`src/rtl/larpix_packet_rx.sv`:
```
// LArPix host-side UART receiver: oversampled, odd-parity, one-entry output.
// Optional parity checking is enabled with `define RX_PARITY_CHECK_EN.
module larpix_packet_rx #(
  parameter int WIDTH      = 64,
  parameter int OVERSAMPLE = 4
) (
  input  logic             clk,
  input  logic             reset,
  input  logic             rx_in,
  output logic [WIDTH-2:0] rx_data,
  output logic [1:0]       rx_packet_type,
  output logic             rx_valid,
  input  logic             rx_ready,
  output logic             parity_error,
  output logic             framing_error,
  output logic             overrun,
  output logic             busy
);

  localparam int CW = $clog2(OVERSAMPLE);
  localparam int BW = $clog2(WIDTH) + 1;
  localparam logic [CW-1:0] HALF  = CW'(OVERSAMPLE / 2 - 1);
  localparam logic [CW-1:0] LAST  = CW'(OVERSAMPLE - 1);
  localparam logic [BW-1:0] BLAST = BW'(WIDTH - 1);

`ifdef RX_PARITY_CHECK_EN
  localparam bit PAR_EN = 1'b1;
`else
  localparam bit PAR_EN = 1'b0;
`endif

  typedef enum logic [1:0] {
    IDLE,
    START,
    DATA,
    STOP
  } state_t;

  state_t state, state_nx;

  logic             sync1, rx_s, rx_d;
  logic [CW-1:0]    cnt, cnt_nx;
  logic [BW-1:0]    bit_cnt, bit_nx;
  logic [WIDTH-1:0] sh, sh_nx;
  logic             frame_done, stop_bad;
  logic             par_bad, good;

  always_comb begin
    state_nx   = state;
    cnt_nx     = cnt + 1'b1;
    bit_nx     = bit_cnt;
    sh_nx      = sh;
    frame_done = 1'b0;
    stop_bad   = 1'b0;
    unique case (state)
      IDLE: begin
        cnt_nx = '0;
        if (rx_d && !rx_s) state_nx = START;
      end
      START: begin
        if (cnt == HALF) begin
          cnt_nx   = '0;
          bit_nx   = '0;
          state_nx = rx_s ? IDLE : DATA;
        end
      end
      DATA: begin
        if (cnt == LAST) begin
          cnt_nx = '0;
          sh_nx  = {rx_s, sh[WIDTH-1:1]};
          bit_nx = bit_cnt + 1'b1;
          if (bit_cnt == BLAST) state_nx = STOP;
        end
      end
      STOP: begin
        if (cnt == LAST) begin
          cnt_nx     = '0;
          state_nx   = IDLE;
          frame_done = 1'b1;
          stop_bad   = !rx_s;
        end
      end
      default: state_nx = IDLE;
    endcase
  end

  // Odd parity: a good frame XORs to 1 across all WIDTH bits.
  assign par_bad = PAR_EN && frame_done && !stop_bad && !(^sh);
  assign good    = frame_done && !stop_bad && !par_bad;

  always_ff @(posedge clk) begin
    if (reset) begin
      sync1         <= 1'b1;
      rx_s          <= 1'b1;
      rx_d          <= 1'b1;
      state         <= IDLE;
      cnt           <= '0;
      bit_cnt       <= '0;
      sh            <= '0;
      rx_data       <= '0;
      rx_valid      <= 1'b0;
      parity_error  <= 1'b0;
      framing_error <= 1'b0;
      overrun       <= 1'b0;
    end else begin
      sync1         <= rx_in;
      rx_s          <= sync1;
      rx_d          <= rx_s;
      state         <= state_nx;
      cnt           <= cnt_nx;
      bit_cnt       <= bit_nx;
      sh            <= sh_nx;
      parity_error  <= par_bad;
      framing_error <= frame_done && stop_bad;
      // A load in the same cycle as a transfer keeps rx_valid high.
      if (good) begin
        if (!rx_valid || rx_ready) begin
          rx_data  <= sh[WIDTH-2:0];
          rx_valid <= 1'b1;
        end else begin
          overrun  <= 1'b1;
        end
      end else if (rx_ready) begin
        rx_valid <= 1'b0;
      end
    end
  end

  assign rx_packet_type = rx_data[1:0];
  assign busy           = (state != IDLE);

endmodule

```
`config.mk`:
```
export PLATFORM = ihp-sg13g2
export DESIGN_NAME = larpix_packet_rx
export DESIGN_NICKNAME = d
export VERILOG_FILES = /design/src/rtl/larpix_packet_rx.sv
export SDC_FILE = /design/constraint.sdc
export NUM_CORES = 1
export LEC_CHECK = 0
export ABC_AREA = 0
export BUFFER_PORTS_ARGS = -buffer_cell sg13g2_buf_1
export CAP_MARGIN = 20
export CORE_MARGIN = 24
export CORE_UTILIZATION = 35
export DETAILED_ROUTE_END_ITERATION = 8
export HOLD_SLACK_MARGIN = 0.02
export PLACE_DENSITY = 0.61
export SLEW_MARGIN = 20
export SYNTH_ARGS = -nofsm -noshare
export SYNTH_HDL_FRONTEND = slang
export SYNTH_SLANG_ARGS = --single-unit
export TNS_END_PERCENT = 10
```
`constraint.sdc`:
```
create_clock -name clk -period 1.8 [get_ports clk]
set_clock_uncertainty 0.15 [all_clocks]
set_input_delay 0.18 -clock clk [delete_from_list [all_inputs] [get_ports clk]]
set_output_delay 0.18 -clock clk [all_outputs]
set_load 0.02 [all_outputs]
```
==> impl_metrics.toml, run 1 <==
[place]
dpl.hpwl_mm = 15.3
dp.cells = 893
port_buffers = 72
gp_congestion = 0.482
place_ws_ns = 0.307

[power_and_ir_drop]
p_leak_nw = 1300
switching_share_pct = 15.0
seqPwrFrac_pct = 52.5
ir_drop_uv = 10100
p_sw_w = 0.00124
clkPwrFrac_pct = 46.2
finalPower_w = 0.00825
powerDensity_nw_per_um2 = 538
p_comb_share_pct = 1.2
p_int_w = 0.00701

[yosys]
ys_seq_area_share_pct = 55.9
synth.distinct_cells = 35
ys_warn_count = 1
netlist_area_sq_um = 12600
yosys_register_bits = 144
synthCells = 655
avgSynthCellArea_sq_um = 19.3

[drt]
vias = 4806
detail_route.wl_per_cell_um = 21.4
dr.max_layer_used = "Metal4"
metal2_length_mm = 11.4
first_iter_violations = 143
drt-total-wl_mm = 20.5
dr.pass1.iters = 4
metal3WireLength_mm = 9.06
ant_nets = 0
route.metal4.wl_um = 106
drc = 0
viasPerCell = 5.00

[sta]
fmax_mhz = 675
tightest_slew_ns = 0.279
fin_crit_ns = 1.48
fin_ws_ns = 0.319
slew-limit-headroom_pct = 88.9
drv_fanout = 1
setup_tns_ns = 0
drv_slew = 0
period_share_pct = 82.3
grt_setup_unrepaired = "no"
hold-worst-slack_ns = 0.129
hold_violations = 0
setup_viol_count_final = 0

[critical_path]
required_ns = 1.89
critPathLaunchType = "register"
reg2regPathDepth = 6
critPathMaxFanout = 8
endpoint_kind = "register"
rrSetupSlack_ns = 0.32
r2r-end = "rx_data[47]"
timing.rr.start = "cnt[0]"
critPathKind = "register to register"
arrival_ns = 1.57

[grt]
grt_pass1_wl_mm = 32.9
antenna_found_initial = 0
grt_util_all_layers_pct = 4.90
grt_pass1_vias = 5230
grt-ovfl-total = 0
grt_max_degree = 17

[clock_tree]
cts_tree = "built"
clock_path_buffers = 3
insertion_delay_ns = 0.38
cts_resized = 0
cts_sinks = 144
cts_setup_buffers = 0
cts-htree-levels = 5
clkTransAtPathRegs_ns = 0.02
cts_hold_buffers = 3
cts_root_buffer = "buf_8"
cts_buffers = 49

[floorplan]
core_area_sq_um = 35100
fp.dieH_um = 238
initial_core_util_pct = 35.9
dieArea_sq_um = 56600
nWellTaps = 0
row_count = 49
die_w_um = 238
io_pins = 74

[run_status]
violations = "fanout limit"
status = "finished, violations left"

[final_layout]
final_cell_mix = "dfrbpq_1, tiehi, nand2_1, buf_1, nand2_2"
nets = 951
diodes = 0
fin_cells = 961
drive_gt1_share_pct = 26.4
syn2layout_area_growth_pct = 21.6

[min_path]
min_path_cells = 1
hold_path_end = "rx_s"
hold_class = "register to register"
worstHoldStart = "sync1"

[run]
cap_viol_max_count = 0
## area by class of cell
class,count,area [sq um]
clock buffer,49,1500
inverter,5,27.2
fill,2164,19800
multi-input combinational,451,4460
sequential,144,7050
clock inverter,16,87.1
tie,145,1050
timing repair buffer,151,1170
## flip-flops by register name (all words and copies together), names as in the netlist
register / cells
state: 2
rx_valid: 1
rx_s: 1
overrun: 1
framing_error: 1
bit_cnt: 7
rx_data: 63
sh: 64
sync1: 1
rx_d: 1
cnt: 2
## how the worst max path moves through the flow
stage               startpoint           to  depth (start not counted)
CTS                     cnt[0]  rx_data[47]                          6
global placement        cnt[1]  rx_data[47]                          6
floorplan               cnt[1]  rx_data[10]                          7
finish                  cnt[0]  rx_data[47]                          6
detailed placement      cnt[1]  rx_data[47]                          6
global route            cnt[0]  rx_data[46]                          6
## logic make-up after synthesis
family,Yosys count,synth area share (%)
and+or+nand+nor,302,21.8
AOI/OAI and AO/OA,146,13.1
xor gates and xnor gates,1,0.115
muxes,2,0.287
buffers and inverters,58,8.71
other,2,0.115
DFF,144,55.9
## stage by stage
| step | util [%] | instance area (sq um) |
|---|---|---|
| 6_report | 43.7 | 15400 |
| 5_1_grt | 43.7 | 15400 |
| 3_5_place_dp | 39.0 | 13700 |
| 4_1_cts | 43.7 | 15400 |
| 3_3_place_gp | 39.0 | 13700 |
| 2_1_floorplan | - | 13700 |
## synthesized netlist by cell type (all sizes together)
cell    number  share of area (%)
mux2         2               0.29
tielo        1              0.057
nor2         9               0.57
a21oi      138                 13
a22oi        2               0.17
nand3b       1               0.10
nand2b       2               0.19
or3          2               0.20
dfrbpq     144                 56
nor4         2               0.17
inv          5               0.22
or2          4               0.29
a21o         1               0.10
o21ai        5               0.36
and2         6               0.43
and4         1               0.13
xor2         1               0.11
tiehi        1              0.057
nor3         4               0.40
nor2b        4               0.29
nand3        3               0.22
buf         53                8.5
and3         2               0.20
nand2      261                 18
or4          1               0.11
## worst max-delay path, stage by stage (launching register included)
cell	delay, ns
dfrbpq_1	0.26
and4_2	0.23
nand3_1	0.16
buf_2	0.19
buf_1	0.22
nand2_2	0.08
a21oi_2	0.06
## power groups by stage
stage	Clock [W]	Sequential (W)	Combinational [W]
6_report	0.00382	0.00434	0.000100
4_1_cts	0.00387	0.00434	0.0000966
3_3_place_gp	0	0.00437	0.0000926
2_1_floorplan	0	0.00437	0.0000753
3_5_place_dp	0	0.00437	0.0000922
5_1_grt	0.00403	0.00433	0.000115
## per-layer routing
metal | vias to the layer above | global-route usage [%]
Metal5 | - | 0
Metal4 | 0 | 0
Metal3 | 29 | 8.02
Metal2 | 2077 | 12.0
Metal1 | 2700 | -
(Power assumes the default switching activity.)
==> run 2, diff against run 1 <==
==> constraint.sdc (replaced) <==
create_clock -name clk -period 1.5 [get_ports clk]
set_clock_uncertainty 0.15 [all_clocks]
set_input_delay 0.15 -clock clk [delete_from_list [all_inputs] [get_ports clk]]
set_output_delay 0.15 -clock clk [all_outputs]
set_load 0.02 [all_outputs]
==> impl_metrics.toml, run 2 (synthesized netlist as in run 1, its figures left out) <==
[run_status]
status = "finished, violations left"
violations = "fanout limit"

[final_layout]
final_cell_mix = "dfrbpq_1, tiehi, nand2_1, buf_1, nand2_2"
largest_reg_flops = 64
n_fill_cell = 2137
regMostFlops = "sh"
seq_area_sq_um = 7050
reg.largest.list = "sh (64), rx_data (63), bit_cnt (7)"
nets = 955
diodes = 0
multi_input_area_sq_um = 4460
drive_gt1_share_pct = 27.7
syn2layout_area_growth_pct = 22.9

[sta]
setup_viol_count_final = 0
tightest_slew_ns = 0.279
setup_tns_ns = 0
fin_ws_ns = 0.125
period_share_pct = 91.7
slew-limit-headroom_pct = 88.9
drv_fanout = 1
fmax_mhz = 727
hold_violations = 0
grt_setup_unrepaired = "no"
fin_crit_ns = 1.38
drv_slew = 0

[grt]
grt_pass1_wl_mm = 33.2
antenna_found_initial = 0
grt_pass1_vias = 5122
grt_util_all_layers_pct = 4.98
grt-ovfl-total = 0
grt_max_degree = 17

[critical_path]
cpMaxStageDelayCell = "dfrbpq_1"
max_stage_delay_ns = 0.22
critPathLaunchType = "register"
critPathMaxFanout = 8
endpoint_kind = "register"
reg2regPathDepth = 6
critPathKind = "register to register"
cp_common_cell = "buf_1"
required_ns = 1.60
rrSetupSlack_ns = 0.12
crit_chain = "nand2b_2 -> nor2_2 -> buf_1 -> buf_1 -> nand2_1 -> a21oi_1"
arrival_ns = 1.48

[clock_tree]
cts-htree-levels = 5
cts_sinks = 144
cts_buffers = 49
insertion_delay_ns = 0.38
cts_tree = "built"
clkTransAtPathRegs_ns = 0.03
cts_root_buffer = "buf_8"
clock_path_buffers = 3

[drt]
drc = 0
first_iter_violations = 134
vias = 4753
dr.pass1.iters = 4
metal2_length_mm = 11.4
detail_route.wl_per_cell_um = 21.2
metal3WireLength_mm = 8.85
viasPerCell = 4.93
ant_nets = 0
route.metal4.wl_um = 191
drt-total-wl_mm = 20.5

[floorplan]
fp.dieH_um = 238
die_w_um = 238
io_pins = 74
row_count = 49
core_area_sq_um = 35100
nWellTaps = 0
initial_core_util_pct = 35.9
dieArea_sq_um = 56600

[min_path]
hold_class = "register to register"
min_path_cells = 1

[place]
dpl.hpwl_mm = 15.4
port_buffers = 72
gp_congestion = 0.479
place_ws_ns = 0.117

[power_and_ir_drop]
p_leak_nw = 1300
powerDensity_nw_per_um2 = 638
ir_drop_uv = 7250

[run]
cap_viol_max_count = 0
==> run 2: cell types whose count changed in the layout (fill, tap and decap cells not counted), sizes merged <==
cell  previous run  this run
buf            197       201
==> run 2: power by group <==
group / switching [W] / total [W] / internal [W]
Clock: 0.00138 / 0.00457 / 0.00319
Combinational: 0.0000952 / 0.000122 / 0.0000268
Sequential: 0.00000377 / 0.00520 / 0.00520
==> run 2: critical path, delay by kind of cell (launching register included) <==
family / cells / cell delay (ns)
AO/OA/AOI/OAI: 1 / 0.07
buffers and inverters: 2 / 0.39
flip-flops: 1 / 0.22
AND/OR/NAND/NOR: 3 / 0.43
==> run 2: path summary, 6_finish.rpt <==
check,end,startpoint
setup / recovery,sh[11],state[0]
setup reg to reg,sh[11],state[0]
hold / removal,rx_s,sync1
hold reg to reg,rx_s,sync1
==> run 2: layer usage <==
metal	part of all wire [%]	global-route usage, %	vias to the layer above
Metal2	56	12.5	1995
Metal4	0.93	0	0
Metal1	-	-	2723
Metal5	0	0	-
Metal3	43	7.89	35
==> run 2: repair_timing <==
item | 4_1_cts | 5_1_grt
hold endpoints to repair | 9 | 0
resized for setup | 0 | 2
hold buffers | 3 | 0
endpoints found under the setup margin | 0 | 4
setup buffers | 0 | 0
==> run 2: through the flow <==
step / power, W / util, % / instances / instance area [sq um] / hold WS (ns)
floorplan: 0.00533 / - / 798 / 13700 / 0.105
global placement: 0.00536 / 39.5 / 897 / 13900 / 0.129
detailed placement: 0.00536 / 39.5 / 897 / 13900 / 0.131
CTS: 0.00998 / 44.2 / 965 / 15500 / 0.133
global route: 0.0102 / 44.2 / 965 / 15500 / 0.137
finish: 0.00990 / 44.2 / 965 / 15500 / 0.134
==> run 2: layout make-up <==
type | instances | share of cell area [%]
clock buffers | 49 | 9.70
repair buffers | 155 | 8.57
inverters | 5 | 0.175
flip-flops and latches | 144 | 45.5
multi-input cells | 451 | 28.7
tie cells | 145 | 6.78
clock inverters | 16 | 0.561
==> run 3, diff against run 2 <==
--- a/config.mk
+++ b/config.mk
@@ -13,6 +13,7 @@
 export DETAILED_ROUTE_END_ITERATION = 8
 export HOLD_SLACK_MARGIN = 0.02
 export PLACE_DENSITY = 0.61
+export SETUP_SLACK_MARGIN = 0.2
 export SLEW_MARGIN = 20
 export SYNTH_ARGS = -nofsm -noshare
 export SYNTH_HDL_FRONTEND = slang
==> impl_metrics.toml, run 3 (synthesized netlist as in run 1, its figures left out) <==
[grt]
grt-ovfl-total = 0
grt_pass1_wl_mm = 33.2
grt_max_degree = 17
grt_pass1_vias = 5119
grt_util_all_layers_pct = 4.98
antenna_found_initial = 0

[final_layout]
diodes = 0
final_area_sq_um = 15600
reg.largest.list = "sh (64), rx_data (63), bit_cnt (7)"
largest_reg_flops = 64
n_fill_cell = 2137
drive_gt1_share_pct = 28.9
syn2layout_area_growth_pct = 23.8
final_cell_mix = "tiehi, nand2_1, dfrbpq_1, nand2_2, buf_1"
multi_input_area_sq_um = 4460
regMostFlops = "sh"
seq_area_sq_um = 7060
nets = 962
mostFrequentLayoutCell = "tiehi"

[sta]
period_share_pct = 86.7
drv_fanout = 1
grt_setup_unrepaired = "yes"
hold-worst-slack_ns = 0.134
slew-limit-headroom_pct = 91.5
fin_crit_ns = 1.30
tightest_slew_ns = 0.212
setup_tns_ns = 0
fin_ws_ns = 0.199
drv_slew = 0
fmax_mhz = 769
hold_violations = 0
setup_viol_count_final = 0

[drt]
vias = 4780
drc = 0
ant_nets = 0
dr.pass1.iters = 4
detail_route.wl_per_cell_um = 21.2
viasPerCell = 4.92
drt-total-wl_mm = 20.6
first_iter_violations = 142

[clock_tree]
cts_sinks = 144
clkTransAtPathRegs_ns = 0.02
insertion_delay_ns = 0.37
clock_path_buffers = 3
cts_root_buffer = "buf_8"
cts_buffers = 49
cts_tree = "built"
cts-htree-levels = 5

[floorplan]
core_area_sq_um = 35100
nWellTaps = 0
dieArea_sq_um = 56600
fp.dieH_um = 238
die_w_um = 238
initial_core_util_pct = 35.9
io_pins = 74
row_count = 49

[min_path]
worstHoldStart = "sync1"
min_path_cells = 1
hold_class = "register to register"

[critical_path]
critPathMaxFanout = 8
reg2regPathDepth = 6
timing.rr.start = "cnt[0]"
path_delay_family = "simple AND/OR/NAND/NOR gates"
required_ns = 1.60
path_depth = 6
max_stage_delay_ns = 0.22
cp-startpoint = "cnt[0]"
endpoint_kind = "register"
arrival_ns = 1.40
crit_chain = "and4_2 -> and3_2 -> buf_8 -> buf_1 -> nand2_2 -> a21oi_2"
critPathKind = "register to register"
cpMaxStageDelayCell = "dfrbpq_2"
crit_buf_inv = 2
critPathLaunchType = "register"

[power_and_ir_drop]
p_leak_nw = 1300
powerDensity_nw_per_um2 = 633
ir_drop_uv = 7200

[place]
port_buffers = 72
place_ws_ns = 0.117
dpl.hpwl_mm = 15.4
gp_congestion = 0.479
dpl_cell_area_sq_um = 13900

[run]
cap_viol_max_count = 0

[run_status]
status = "finished, violations left"
violations = "fanout limit"
run 3: worst paths after layout:
path	slack [ns]	end
setup reg to reg	0.20	rx_data[3]
hold / removal	0.13	rx_s
setup / recovery	0.20	rx_data[3]
hold reg to reg	0.13	rx_s
run 3: through the flow:
| step | util [%] | cells | power (W) |
|---|---|---|---|
| floorplan | - | 798 | 0.00533 |
| global placement | 39.5 | 897 | 0.00536 |
| detailed placement | 39.5 | 897 | 0.00536 |
| CTS | 44.2 | 965 | 0.00998 |
| global route | 44.5 | 972 | 0.0102 |
| finish | 44.5 | 972 | 0.00990 |
run 3: what timing repair did:
action                                  4_1_cts  5_1_grt
pin swaps                                     0        2
endpoints found under the setup margin      108      124
hold endpoints to repair                      9        0
setup buffers                                 0        7
gates resized for setup                      10       12
hold buffers                                  3        0
run 3: routing by layer:
layer	share of wire [%]	wire length [um]	global-route usage, %
Metal2	56	11600	12.5
Metal3	43	8840	7.89
Metal4	0.85	175	0
Metal5	0	0	0
run 3: layout make-up:
class                           instances  area share [%]
Inverter                                5           0.174
Multi-Input combinational cell        451            28.5
Clock inverter                         16           0.557
Tie cell                              145            6.73
Timing Repair Buffer                  162            9.23
Clock buffer                           49            9.62
Sequential cell                       144            45.2
run 3: where the power goes:
group	switching (W)	total, W	internal, W
registers	0.00000390	0.00520	0.00520
logic	0.0000953	0.000121	0.0000256
clock network	0.00138	0.00458	0.00319
total	0.00148	0.00990	0.00842
